`src/rtl/mod_n_pkg.sv`:
```
// Shared definitions for the mod-N down counter.
//   state_t       : control FSM encoding (IDLE / COUNT / PAUSE)
//   width_for()   : smallest counter width able to hold 0..n-1
//   DEFAULT_N / DEFAULT_WIDTH : the standard tick-divider configuration
package mod_n_pkg;

  typedef enum logic [1:0] {
    IDLE  = 2'b00,
    COUNT = 2'b01,
    PAUSE = 2'b10
  } state_t;

  function automatic int width_for(int n);
    return (n <= 2) ? 1 : $clog2(n);
  endfunction

  localparam int DEFAULT_N     = 10;
  localparam int DEFAULT_WIDTH = width_for(DEFAULT_N);

endpackage

```
`src/rtl/mod_n_down_counter_if.sv`:
```
// Control/status bundle of the mod-N down counter.
//   start, stop, en, load, load_val : commands from the controlling block
//   out, tc, busy                   : registered counter status
//   state                           : current FSM state, for observation
// There is no valid/ready pairing here: every command is a level sampled
// on each rising clock edge, and every status output is valid right after
// that edge. The command side never stalls.
interface mod_n_down_counter_if
  import mod_n_pkg::*;
#(
  parameter int WIDTH = 4
) ();

  logic             start;
  logic             stop;
  logic             en;
  logic             load;
  logic [WIDTH-1:0] load_val;
  logic [WIDTH-1:0] out;
  logic             tc;
  logic             busy;
  state_t           state;

  modport master (
    output start, stop, en, load, load_val,
    input  out, tc, busy, state
  );

  modport slave (
    input  start, stop, en, load, load_val,
    output out, tc, busy, state
  );

endinterface

```
`src/rtl/mod_n_ctrl_fsm.sv`:
```
// Start/stop/pause control for the mod-N down counter.
// Ports:
//   clk, rstn        : clock, synchronous active-low reset
//   start, stop, en  : control commands
//   load             : parallel-load strobe (blocks counting this cycle)
//   zero             : counter currently at 0
//   state            : current FSM state
//   busy             : registered, high in COUNT or PAUSE
//   dec              : datapath should count this cycle
//   wrap             : datapath should reload N-1 and pulse tc
// Build option MOD_N_ONESHOT_EN: reaching zero while counting returns the
// FSM to IDLE instead of wrapping around.
module mod_n_ctrl_fsm
  import mod_n_pkg::*;
(
  input  logic   clk,
  input  logic   rstn,
  input  logic   start,
  input  logic   stop,
  input  logic   en,
  input  logic   load,
  input  logic   zero,
  output state_t state,
  output logic   busy,
  output logic   dec,
  output logic   wrap
);

  state_t next_state;

  // Load outranks everything but reset; it still honours a simultaneous
  // stop, but otherwise leaves the state untouched.
  always_comb begin
    next_state = state;
    if (load || stop) begin
      if (stop) next_state = IDLE;
    end else begin
      case (state)
        IDLE:  if (start) next_state = COUNT;
        COUNT: begin
          if (!en) next_state = PAUSE;
`ifdef MOD_N_ONESHOT_EN
          else if (zero) next_state = IDLE;
`endif
        end
        PAUSE: if (en) next_state = COUNT;
        default: next_state = IDLE;
      endcase
    end
  end

  // busy follows the next state so it rises on the edge entering COUNT.
  always_ff @(posedge clk) begin
    if (!rstn) begin
      state <= IDLE;
      busy  <= 1'b0;
    end else begin
      state <= next_state;
      busy  <= (next_state != IDLE);
    end
  end

  assign dec  = (state == COUNT) && en && !load && !stop;
  assign wrap = dec && zero;

endmodule

```
`src/rtl/mod_n_down_counter.sv`:
```
// Programmable modulo-N down counter: counts N-1 down to 0, then reloads
// N-1 with a one-cycle terminal-count pulse. Start/stop/pause control lives
// in mod_n_ctrl_fsm; this module holds the count datapath.
// Parameters: N (modulus, >= 2), WIDTH (2**WIDTH >= N).
// Ports:
//   clk  : clock, rising edge
//   rstn : synchronous active-low reset (out=N-1, tc=0, busy=0, IDLE)
//   bus  : mod_n_down_counter_if.slave (commands in, out/tc/busy/state out)
// Build option MOD_N_ONESHOT_EN: one pass N-1..0, then reload N-1, pulse
// tc and return to IDLE.
module mod_n_down_counter
  import mod_n_pkg::*;
#(
  parameter int N     = DEFAULT_N,
  parameter int WIDTH = DEFAULT_WIDTH
) (
  input logic clk,
  input logic rstn,
  mod_n_down_counter_if.slave bus
);

  localparam logic [WIDTH-1:0] LAST  = WIDTH'(N - 1);
  // One extra bit so the compare still works when N == 2**WIDTH.
  localparam logic [WIDTH:0]   N_EXT = (WIDTH + 1)'(N);

  logic [WIDTH-1:0] out_q;
  logic             tc_q;
  logic [WIDTH-1:0] load_clamped;
  logic             zero;
  logic             dec;
  logic             wrap;
  logic             busy;
  state_t           state;

  assign load_clamped = ({1'b0, bus.load_val} >= N_EXT) ? LAST : bus.load_val;
  assign zero         = (out_q == '0);

  mod_n_ctrl_fsm u_ctrl (
    .clk   (clk),
    .rstn  (rstn),
    .start (bus.start),
    .stop  (bus.stop),
    .en    (bus.en),
    .load  (bus.load),
    .zero  (zero),
    .state (state),
    .busy  (busy),
    .dec   (dec),
    .wrap  (wrap)
  );

  always_ff @(posedge clk) begin
    if (!rstn) begin
      out_q <= LAST;
      tc_q  <= 1'b0;
    end else begin
      tc_q <= 1'b0;
      if (bus.load) begin
        out_q <= load_clamped;
      end else if (wrap) begin
        out_q <= LAST;
        tc_q  <= 1'b1;
      end else if (dec) begin
        out_q <= out_q - 1'b1;
      end
    end
  end

  assign bus.out   = out_q;
  assign bus.tc    = tc_q;
  assign bus.busy  = busy;
  assign bus.state = state;

endmodule

```
`src/flat_wrapper.sv`:
```
// flat-port wrapper written by rule: the top's interface ports become plain ports
module mod_n_down_counter_flat import mod_n_pkg::*;
#(
  parameter int N     = DEFAULT_N,
  parameter int WIDTH = DEFAULT_WIDTH
)
  (clk, rstn, bus_start, bus_stop, bus_en, bus_load, bus_load_val, bus_out, bus_tc, bus_busy, bus_state);
  mod_n_down_counter_if #(.WIDTH(WIDTH)) bus_i ();
  input logic clk;
  input logic rstn;
  input wire logic [$bits(bus_i.start)-1:0] bus_start;
  input wire logic [$bits(bus_i.stop)-1:0] bus_stop;
  input wire logic [$bits(bus_i.en)-1:0] bus_en;
  input wire logic [$bits(bus_i.load)-1:0] bus_load;
  input wire logic [$bits(bus_i.load_val)-1:0] bus_load_val;
  output wire logic [$bits(bus_i.out)-1:0] bus_out;
  output wire logic [$bits(bus_i.tc)-1:0] bus_tc;
  output wire logic [$bits(bus_i.busy)-1:0] bus_busy;
  output wire logic [$bits(bus_i.state)-1:0] bus_state;
  assign bus_i.start = bus_start;
  assign bus_i.stop = bus_stop;
  assign bus_i.en = bus_en;
  assign bus_i.load = bus_load;
  assign bus_i.load_val = bus_load_val;
  assign bus_out = bus_i.out;
  assign bus_tc = bus_i.tc;
  assign bus_busy = bus_i.busy;
  assign bus_state = bus_i.state;
  mod_n_down_counter #(.N(N), .WIDTH(WIDTH)) u_core (.clk(clk), .rstn(rstn), .bus(bus_i));
endmodule
```
`config.mk`:
```
export PLATFORM = asap7
export DESIGN_NAME = mod_n_down_counter_flat
export DESIGN_NICKNAME = d
export VERILOG_FILES = /design/src/rtl/mod_n_pkg.sv /design/src/rtl/mod_n_down_counter_if.sv /design/src/rtl/mod_n_ctrl_fsm.sv /design/src/rtl/mod_n_down_counter.sv /design/src/flat_wrapper.sv
export SDC_FILE = /design/constraint.sdc
export NUM_CORES = 1
export LEC_CHECK = 0
export CORE_AREA = 1 1 5.1 5.3
export CORNER = TC
export DETAILED_ROUTE_END_ITERATION = 10
export DIE_AREA = 0 0 6.1 6.3
export DONT_BUFFER_PORTS = 1
export HOLD_SLACK_MARGIN = 10.0
export PLACE_DENSITY = 0.59
export SYNTH_ARGS = -nofsm -noshare
export SYNTH_HDL_FRONTEND = slang
export SYNTH_SLANG_ARGS = --single-unit
```
`constraint.sdc`:
```
# times in ps, capacitances in fF
create_clock -name clk -period 250 [get_ports clk]
set_input_delay 50 -clock clk [delete_from_list [all_inputs] [get_ports clk]]
set_output_delay 50 -clock clk [all_outputs]
set_load 2 [all_outputs]
```
==> results of run 1 <==
-- final cells by class --
| type | count | area (um2) | area share [%] |
|---|---|---|---|
| well taps | 30 | 0.875 | 10.7 |
| multi-input cells | 37 | 4.13 | 50.4 |
| inverters | 13 | 0.642 | 7.83 |
| flip-flops and latches | 8 | 2.33 | 28.5 |
| clock buffers | 3 | 0.219 | 2.67 |
-- cell usage after synthesis --
master,number,share of area [%]
AND5x2,1,4.1
INVx1,11,6.8
AND2x4,1,2.1
AO21x1,8,9.9
INVx5,1,1.4
AND2x2,3,3.7
AND3x1,5,6.2
XNOR2x2,1,2.3
AOI221x1,2,5.7
AO32x1,1,1.6
AND4x1,1,1.4
AO221x2,1,2.3
NOR2x1,2,2.5
NAND2x1,2,2.5
AND4x2,3,4.9
OR2x2,1,1.2
INVx2,1,0.82
AOI21x1,1,1.6
OA211x2,2,3.3
DFFHQNx1,8,33
OR4x1,2,2.9
-- power by group through the flow --
stage / Sequential (mW) / Clock (mW) / Combinational (mW)
after floorplan: 0.0430 / 0 / 0.0126
after global placement: 0.0433 / 0 / 0.0136
after detailed placement: 0.0433 / 0 / 0.0136
after CTS: 0.0422 / 0.0253 / 0.0136
after global routing: 0.0423 / 0.0260 / 0.0142
final: 0.0422 / 0.0247 / 0.0135
-- flip-flops by register name (all words and copies together) (netlist names) --
signal,cells
u_core.bus.out,4
u_core.bus.tc,1
u_core.u_ctrl.busy,1
u_core.u_ctrl.state,2
-- layer usage --
layer / wire length [um] / part of all wire [%] / vias to the layer above
M7: 0 / 0 / -
M6: 0 / 0 / 0
M5: 7 / 5.6 / 0
M4: 23 / 18 / 8
M3: 49 / 39 / 46
M2: 45 / 36 / 272
M1: - / - / 212
-- cells by family (layout without fill, tap and decap cells) --
logic type,Yosys count,after routing,share of synthesized area [%]
compound gates,15,15,24.4
simple gates,21,21,31.4
flops,8,8,32.9
buf+inv,13,16,9.03
xor+xnor,1,1,2.26
-- worst paths after layout --
path                                          endpoint  slack, ps  cells after the start
worst min register to register       u_core.bus.out[2]         70                      1
worst max-delay path                     u_core.bus.tc         37                      4
worst max register to register           u_core.bus.tc         37                      4
worst min-delay path            u_core.u_ctrl.state[1]         11                      1
-- per-stage QoR --
stage	instance area (um2)	instances
floorplan	7.10	58
global placement	7.98	88
detailed placement	7.98	88
CTS	8.19	91
global route	8.19	91
finish	8.19	91
-- critical path, delay by kind of cell, from the launching register on --
kind,cells,cell delay (ps)
DFF,1,75
buffers and inverters,1,18
and+or+nand+nor,3,108
==> impl_summary.log, run 1 <==
[metrics] power density cells: 9800 nW/um2
[metrics] switching power share of the total: a little over a quarter
[metrics] number of nets at the end of the flow: 73
[metrics] maximum operating frequency: about 4700 MHz
[metrics] Syn Std Cell Area: between 7 and 8 um2
[metrics] arrival time of the worst setup path: roughly 240 ps
[metrics] H-tree level count: 1
[metrics] number of max-slew violations in the final report: 0
[metrics] start point of the critical path: u_core.u_ctrl.state[0]
[metrics] Tcrit/Tclk final: between 80% and 90%
[metrics] data required time at the worst endpoint: 277 ps
[metrics] Wirelength per Cell: 1.38 um
[metrics] power after layout: ~0.080 mW
[metrics] number of flip-flops and latches in the synthesized netlist: 8
[metrics] area grow syn2layout: 15.4%
[metrics] Worst Min Path Start: rstn
[metrics] Total GRT Usage: 4.35%
[metrics] outcome: complete, no violations
[metrics] r2r startpoint: u_core.u_ctrl.state[0]
[metrics] Detailed Route Iter0 Violations: 3
[metrics] startpoint types: flip-flop
[metrics] worst-skew pair later-pin latency: 37 ps
[metrics] critical-path maximum fanout: 5
[metrics] Crit path largest cell delay: approximately 75 ps
[metrics] sequential group share of total power: about 53%
[metrics] number of max-cap violations: 0
[metrics] Port Buffer Count: 0
[metrics] DRC viols: 0
[metrics] share of the yosys chip area belonging to registers: around 33%
[metrics] Setup TNS Final: 0 ps
[metrics] post-synthesis area per instance: 0.122 um2
[metrics] highest-count cells in the layout ignoring fill and taps: INVx1, AO21x1, DFFHQNx1
[metrics] detail-routed via count per cell: 5.91
[metrics] busiest layer in global routing: M2
[metrics] worst min-delay path class: primary input to flip-flop
[metrics] dpl hpwl: ~100 um
[metrics] number of placement rows: 15
[metrics] clk_skew: 1.93 ps
[metrics] number of instances resized during post-cts repair: 0
[metrics] Worst Setup Path Type: flip-flop to flip-flop
[metrics] Chip Width: around 6.1 um
[metrics] Net Sw Power: about 0.021 mW
[metrics] DIE HEIGHT: 6.30 um
[metrics] Layout fillers: between 80 and 90
[metrics] setup repair after global routing missed its margin: false
[metrics] first-pass GRT wire length: between 200 and 250 um
[metrics] I/O pin cnt: 18
[metrics] M4 track utilization from global routing: approximately 3.1%
[metrics] utilization of the core after routing: 50.0%
[metrics] post-CTS repair timing setup buffer count: 0
[metrics] Combinational Power Share: about 17%
[metrics] final global-route overflow total: 0
[metrics] first-pass iteration count of the detailed router: 2
[metrics] drt total wl: between 100 and 150 um
[metrics] Syn Inst Count: a little under 60
[metrics] distinct cell type count of the synthesized netlist: 21
[metrics] number of hold violations in the final report: 0
[metrics] Pint: ~0.059 mW
[metrics] Crit-path slowest cell: DFFHQNx1
[metrics] Worst Setup Slack, final: 37.1 ps
[metrics] count of antenna-violating nets left after detailed routing: 0
[metrics] pin count of the biggest net entering global routing: 10
[metrics] total clock sinks: 8
[metrics] Least-Margin Pin Slew: 63.4 ps
[metrics] core footprint: 16.4 um2
[metrics] count of vias placed by the detailed router: 538
[metrics] clock tree buffer depth: 2
[metrics] maximum vdd ir drop: between 2 and 2.5 mV
[metrics] cells along the critical path: INVx5, AND2x4, AND4x2, AND5x2
[metrics] initial core utilization: around 43%
[metrics] hold-fix buffers at CTS: 0
[metrics] clock network fraction of total power: a little under a third
[metrics] CTS Root Cell: BUFx2
[metrics] global routing usage on M3: around 6.3%
[metrics] via count of the first global-routing pass: 503
[metrics] slew margin rel.: roughly four fifths
[metrics] Placement Setup Slack: 31.7 ps
[metrics] TritonCTS buffer count: 3
[metrics] hold slack: between 10 and 15 ps
[metrics] net count after synthesis: between 60 and 70
[metrics] clock transition time at the flip-flop clock pins of the worst setup and hold paths: between 15 and 20 ps
[metrics] final period demand of the worst path: 213 ps
[metrics] number of inserted diodes: 0
[metrics] M2 routing resource usage after global routing: under 10%
[metrics] Total Die Area: about 38 um2
[metrics] most common cell after layout, fill and taps aside: INVx1
[metrics] fraction of layout cells with a size suffix above 1: 29.5%
[metrics] static leakage: about 6 nW
[metrics] warning count from the yosys run: 1
[metrics] Final setup viols: 0
[metrics] endpoint class of the critical path: flip-flop
[metrics] clock tree from TritonCTS: done
[metrics] routability-driven placement congestion ratio: between 0.5 and 0.6
Power figures use the tool's default switching activity.
==> inputs of run 2 (changes only) <==
--- a/config.mk
+++ b/config.mk
@@ -5,13 +5,14 @@
 export SDC_FILE = /design/constraint.sdc
 export NUM_CORES = 1
 export LEC_CHECK = 0
+export BUFFER_PORTS_ARGS = -buffer_cell BUFx3_ASAP7_75t_R
 export CORE_AREA = 1 1 5.1 5.3
 export CORNER = TC
 export DETAILED_ROUTE_END_ITERATION = 10
 export DIE_AREA = 0 0 6.1 6.3
-export DONT_BUFFER_PORTS = 1
 export HOLD_SLACK_MARGIN = 10.0
-export PLACE_DENSITY = 0.59
+export PLACE_DENSITY = 0.69
+export RECOVER_POWER = 50
 export SYNTH_ARGS = -nofsm -noshare
 export SYNTH_HDL_FRONTEND = slang
 export SYNTH_SLANG_ARGS = --single-unit
==> impl_summary.log, run 2 (synthesis gave the netlist of run 1 again) <==
[metrics] post-CTS repair timing setup buffer count: 0 (unchanged)
[metrics] worst min-delay path class: primary input to flip-flop (unchanged)
[metrics] number of max-slew violations in the final report: 0 (unchanged)
[metrics] Port Buffer Count: 17 (was 0)
[metrics] I/O pin cnt: 18 (unchanged)
[metrics] cell family with most CP delay: simple AND/OR/NAND/NOR gates (unchanged)
[metrics] Crit-path slowest cell: DFFHQNx1 (unchanged)
[metrics] highest-count cells in the layout ignoring fill and taps: BUFx3, INVx1, AO21x1, DFFHQNx1, BUFx2 (was INVx1, AO21x1, DFFHQNx1)
[metrics] DRC viols: 0 (unchanged)
[metrics] number of placement rows: 15 (unchanged)
[metrics] first-pass GRT wire length: 231 um (was 205 um)
[metrics] worst-skew pair later-pin latency: 38 ps (was 37 ps)
[metrics] drt total wl: 130 um (was 126 um)
[metrics] number of max-cap violations: 0 (unchanged)
[metrics] pin count of the biggest net entering global routing: 10 (unchanged)
[metrics] outcome: complete, no violations (unchanged)
[metrics] fraction of layout cells with a size suffix above 1: 43.6% (was 29.5%)
[metrics] area used by multi-input combinational logic: 4.05 um2 (was 4.13 um2)
[metrics] cells along the critical path: INVx5, AND2x2, AND4x1, AND5x2 (was INVx5, AND2x4, AND4x2, AND5x2)
[metrics] data required time at the worst endpoint: 276 ps (was 277 ps)
[metrics] maximum vdd ir drop: 2.48 mV (was 2.11 mV)
[metrics] Crit path largest cell delay: 75 ps (about the same)
[metrics] startpoint types: flip-flop (unchanged)
[metrics] Bufs and invs on worst path: 1 (unchanged)
[metrics] Largest register FFs: 4 (unchanged)
[metrics] final global-route overflow total: 0 (unchanged)
[metrics] number of hold violations in the final report: 0 (unchanged)
[metrics] detail-routed via count per cell: 5.29 (was 5.91)
[metrics] via count of the first global-routing pass: 558 (was 503)
[metrics] final period demand of the worst path: 214 ps (was 213 ps)
[metrics] Total Die Area: 38.4 um2 (unchanged)
[metrics] H-tree level count: 1 (unchanged)
[metrics] Setup TNS Final: 0 ps (unchanged)
[metrics] Least-Margin Pin Slew: 64.4 ps (was 63.4 ps)
[metrics] Layout fillers: 111 (was 89)
[metrics] Tcrit/Tclk final: 85.6% (was 85.2%)
[metrics] clock tree from TritonCTS: done (unchanged)
[metrics] arrival time of the worst setup path: 241 ps (was 240 ps)
[metrics] Chip Width: 6.10 um (unchanged)
[metrics] endpoint class of the critical path: flip-flop (unchanged)
[metrics] Total GRT Usage: 4.85% (was 4.35%)
[metrics] Cells after DPL: 105 (was 88)
[metrics] core footprint: 16.4 um2 (unchanged)
[metrics] first-pass iteration count of the detailed router: 2 (unchanged)
[metrics] dpl hpwl: 108 um (was 103 um)
[metrics] footprint of the flip-flops and latches: 2.33 um2 (unchanged)
[metrics] TritonCTS buffer count: 3 (unchanged)
[metrics] Final setup viols: 0 (unchanged)
[metrics] power density cells: 9150 nW/um2 (was 9800 nW/um2)
[metrics] routability-driven placement congestion ratio: 0.497 (was 0.541)
[metrics] area grow syn2layout: 34.7% (was 15.4%)
[metrics] CTS Root Cell: BUFx2 (unchanged)
[metrics] clock tree buffer depth: 2 (unchanged)
[metrics] total clock sinks: 8 (unchanged)
[metrics] initial core utilization: 43.3% (unchanged)
[metrics] hold-fix buffers at CTS: 0 (unchanged)
[metrics] clk_skew: 2.38 ps (was 1.93 ps)
[metrics] number of instances resized during post-cts repair: 0 (unchanged)
[metrics] clock transition time at the flip-flop clock pins of the worst setup and hold paths: 15 ps (was 16 ps)
[metrics] static leakage: 7.98 nW (was 6.11 nW)
[metrics] slew margin rel.: 79.9% (was 80.2%)
[metrics] number of inserted diodes: 0 (unchanged)
[metrics] setup repair after global routing missed its margin: false (unchanged)
[metrics] Worst Setup Path Type: flip-flop to flip-flop (unchanged)
[metrics] maximum operating frequency: 4670 MHz (was 4700 MHz)
[metrics] Detailed Route Iter0 Violations: 2 (was 3)
[metrics] count of antenna-violating nets left after detailed routing: 0 (unchanged)
[metrics] Wirelength per Cell: 1.20 um (was 1.38 um)
[metrics] fin cells: 108 (was 91)
[metrics] critical-path maximum fanout: 5 (unchanged)
[metrics] most common cell after layout, fill and taps aside: BUFx3 (was INVx1)
[metrics] count of vias placed by the detailed router: 571 (was 538)
[metrics] number of nets at the end of the flow: 90 (was 73)
[metrics] DIE HEIGHT: 6.30 um (unchanged)
## run 2: cell types whose count changed in the layout (fill, tap and decap cells not counted)
cell / before / now
AND4x1: 1 / 2
AND4x2: 3 / 2
BUFx3: 0 / 14
AND2x2: 3 / 4
BUFx2: 3 / 6
AND2x4: 1 / 0
## run 2: area by class of cell
| cell class | count | area share (%) |
|---|---|---|
| repair buffers | 17 | 15.1 |
| flip-flops and latches | 8 | 24.4 |
| inverters | 13 | 6.71 |
| well taps | 30 | 9.15 |
| multi-input cells | 37 | 42.4 |
| clock buffers | 3 | 2.29 |
## run 2: final timing paths
| kind | start | to | slack [ps] | depth (start not counted) |
|---|---|---|---|---|
| worst max-delay path | u_core.u_ctrl.state[0] | u_core.bus.tc | 36 | 4 |
| worst min-delay path | rstn | u_core.u_ctrl.state[1] | 37 | 2 |
| worst max register to register | u_core.u_ctrl.state[0] | u_core.bus.tc | 36 | 4 |
| worst min register to register | u_core.bus.out[2] | u_core.bus.out[2] | 70 | 1 |
## run 2: stage by stage
| stage | cell area [um2] | worst slack, ps | util, % | power (mW) | hold WS (ps) |
|---|---|---|---|---|---|
| 3_3_place_gp | 9.46 | 38.1 | 57.7 | 0.0640 | 70.0 |
| 2_1_floorplan | 7.10 | 38.5 | - | 0.0556 | 52.6 |
| 5_1_grt | 9.56 | 30.5 | 58.3 | 0.0909 | 34.5 |
| 6_report | 9.56 | 35.9 | 58.3 | 0.0875 | 37.0 |
| 4_1_cts | 9.68 | 41.6 | 59.0 | 0.0882 | 36.2 |
| 3_5_place_dp | 9.46 | 36.6 | 57.7 | 0.0641 | 69.7 |
## run 2: report_power, final
group	leakage, nW	switching (mW)	internal (mW)
registers	1.78	0.00220	0.0399
clock network	0.205	0.0127	0.0123
logic	5.99	0.00941	0.0110
total	7.98	0.0244	0.0632
## run 2: routing by layer
metal	wire length, um	vias up	track usage (%)
M3	52	32	7.24
M5	8	0	3.70
M6	0	0	0
M4	17	10	3.10
M1	-	246	-
M2	51	283	10.5
M7	0	-	0
==> inputs of run 3 (changes only) <==
==> constraint.sdc (replaced) <==
# times in ps, capacitances in fF
create_clock -name clk -period 253 [get_ports clk]
set_input_delay 50.6 -clock clk [delete_from_list [all_inputs] [get_ports clk]]
set_output_delay 50.6 -clock clk [all_outputs]
set_load 2 [all_outputs]
==> impl_summary.log, run 3 (synthesis gave the netlist of run 1 again) <==
[metrics] outcome: complete, no violations (unchanged)
[metrics] Pint: 0.0625 mW (was 0.0632 mW)
[metrics] routability-driven placement congestion ratio: 0.497 (about the same)
[metrics] power after layout: 0.0864 mW (was 0.0875 mW)
[metrics] Total GRT Usage: 4.46% (was 4.85%)
[metrics] final global-route overflow total: 0 (unchanged)
[metrics] Worst Setup Path Type: flip-flop to flip-flop (unchanged)
[metrics] setup repair after global routing missed its margin: false (unchanged)
[metrics] worst-skew pair later-pin latency: 37 ps (was 38 ps)
[metrics] CTS Root Cell: BUFx2 (unchanged)
[metrics] data required time at the worst endpoint: 279 ps (was 276 ps)
[metrics] critical-path maximum fanout: 5 (unchanged)
[metrics] maximum operating frequency: 4650 MHz (was 4670 MHz)
[metrics] H-tree level count: 1 (unchanged)
[metrics] final period demand of the worst path: 215 ps (was 214 ps)
[metrics] Layout fillers: 110 (was 111)
[metrics] first-pass GRT wire length: 214 um (was 231 um)
[metrics] startpoint types: flip-flop (unchanged)
[metrics] fraction of layout cells with a size suffix above 1: 43.6% (unchanged)
[metrics] clock tree buffer depth: 2 (unchanged)
[metrics] Wirelength per Cell: 1.19 um (was 1.20 um)
[metrics] via count of the first global-routing pass: 547 (was 558)
[metrics] Least-Margin Pin Slew: 63.7 ps (was 64.4 ps)
[metrics] clock network fraction of total power: 28.4% (was 28.6%)
[metrics] total clock sinks: 8 (unchanged)
[metrics] TritonCTS buffer count: 3 (unchanged)
[metrics] Tcrit/Tclk final: 84.9% (was 85.6%)
[metrics] count of vias placed by the detailed router: 577 (was 571)
[metrics] number of hold violations in the final report: 0 (unchanged)
[metrics] clock tree from TritonCTS: done (unchanged)
[metrics] sequential group share of total power: 48.2% (was 48.1%)
[metrics] DIE HEIGHT: 6.30 um (unchanged)
[metrics] DRC viols: 0 (unchanged)
[metrics] number of inserted diodes: 0 (unchanged)
[metrics] Placement Setup Slack: 39.2 ps (was 36.6 ps)
[metrics] endpoint class of the critical path: flip-flop (unchanged)
[metrics] switching power share of the total: 27.6% (was 27.8%)
[metrics] power density cells: 9020 nW/um2 (was 9150 nW/um2)
[metrics] Port Buffer Count: 17 (unchanged)
[metrics] Cells after DPL: 105 (unchanged)
[metrics] hold-fix buffers at CTS: 0 (unchanged)
[metrics] dpl hpwl: 104 um (was 108 um)
[metrics] area grow syn2layout: 34.9% (was 34.7%)
[metrics] number of nets at the end of the flow: 90 (unchanged)
[metrics] Net Sw Power: 0.0239 mW (was 0.0244 mW)
[metrics] clk_skew: 2.28 ps (was 2.38 ps)
[metrics] Total Die Area: 38.4 um2 (unchanged)
[metrics] clock transition time at the flip-flop clock pins of the worst setup and hold paths: 15 ps (about the same)
[metrics] Combinational Power Share: 23.4% (was 23.3%)
[metrics] worst min-delay path class: primary input to flip-flop (unchanged)
[metrics] utilization of the core after routing: 58.4% (was 58.3%)
[metrics] maximum vdd ir drop: 2.01 mV (was 2.48 mV)
[metrics] initial core utilization: 43.3% (unchanged)
[metrics] Chip Width: 6.10 um (unchanged)
[metrics] core footprint: 16.4 um2 (unchanged)
[metrics] detail-routed via count per cell: 5.34 (was 5.29)
[metrics] Largest register FFs: 4 (unchanged)
[metrics] number of max-slew violations in the final report: 0 (unchanged)
[metrics] first-pass iteration count of the detailed router: 2 (unchanged)
[metrics] pin count of the biggest net entering global routing: 10 (unchanged)
[metrics] post-CTS repair timing setup buffer count: 0 (unchanged)
[metrics] number of placement rows: 15 (unchanged)
[metrics] drt total wl: 129 um (was 130 um)
[metrics] highest-count cells in the layout ignoring fill and taps: BUFx3, INVx1, AO21x1, DFFHQNx1 (was BUFx3, INVx1, AO21x1, DFFHQNx1, BUFx2)
[metrics] most common cell after layout, fill and taps aside: BUFx3 (unchanged)
[metrics] arrival time of the worst setup path: 241 ps (about the same)
[metrics] slew margin rel.: 80.1% (was 79.9%)
[metrics] number of instances resized during post-cts repair: 0 (unchanged)
[metrics] fin cells: 108 (unchanged)
[metrics] I/O pin cnt: 18 (unchanged)
[metrics] count of antenna-violating nets left after detailed routing: 0 (unchanged)
[metrics] Detailed Route Iter0 Violations: 5 (was 2)
[metrics] number of max-cap violations: 0 (unchanged)
[metrics] static leakage: 8.02 nW (was 7.98 nW)
[metrics] Worst Setup Slack, final: 38.1 ps (was 35.9 ps)
[metrics] Final setup viols: 0 (unchanged)
[metrics] Setup TNS Final: 0 ps (unchanged)
==> run 3: changes by cell type in the layout (fill, tap and decap cells not counted) <==
| cell | change |
|---|---|
| BUFx3 | +1 |
| BUFx2 | -1 |
==> run 3: area by class of cell <==
cell class                 count  area [um2]  area share (%)
clock buffer                   3       0.219            2.28
inverter                      13       0.642            6.70
multi-input combinational     37        4.05            42.3
sequential                     8        2.33            24.4
tap                           30       0.875            9.13
timing repair buffer          17        1.46            15.2
==> run 3: path summary, 6_finish.rpt <==
check / start / to / slack (ps) / depth (start not counted)
worst max register to register: u_core.u_ctrl.state[0] / u_core.bus.tc / 38 / 4
worst min register to register: u_core.bus.out[2] / u_core.bus.out[2] / 71 / 1
worst max-delay path: u_core.u_ctrl.state[0] / u_core.bus.tc / 38 / 4
worst min-delay path: rstn / u_core.u_ctrl.state[1] / 38 / 2
==> run 3: critical path: stages, from the launching register on <==
cell	delay [ps]
DFFHQNx1	75
INVx5	15
AND2x2	22
AND4x1	45
AND5x2	45
==> run 3: power groups by stage <==
stage / clock, mW / combinational, mW / sequential (mW)
after floorplan: 0 / 0.0125 / 0.0425
after global placement: 0 / 0.0205 / 0.0428
after detailed placement: 0 / 0.0205 / 0.0428
after CTS: 0.0251 / 0.0206 / 0.0416
after global routing: 0.0264 / 0.0211 / 0.0417
final: 0.0245 / 0.0202 / 0.0417
==> run 3: metrics by stage <==
| step | hold WS (ps) | area, um2 |
|---|---|---|
| 6_report | 38.2 | 9.58 |
| 5_1_grt | 36.6 | 9.58 |
| 4_1_cts | 37.0 | 9.68 |
| 3_5_place_dp | 68.5 | 9.46 |
| 3_3_place_gp | 70.0 | 9.46 |
| 2_1_floorplan | 53.2 | 7.10 |
==> run 3: metal layers <==
layer | wire length [um] | vias to the layer above | share of wire, % | track usage (%)
M2 | 53 | 292 | 41 | 9.74
M3 | 52 | 31 | 40 | 7.08
M7 | 0 | - | 0 | 0
M1 | - | 246 | - | -
M4 | 16 | 8 | 12 | 2.18
M6 | 0 | 0 | 0 | 0
M5 | 7 | 0 | 5.4 | 3.37
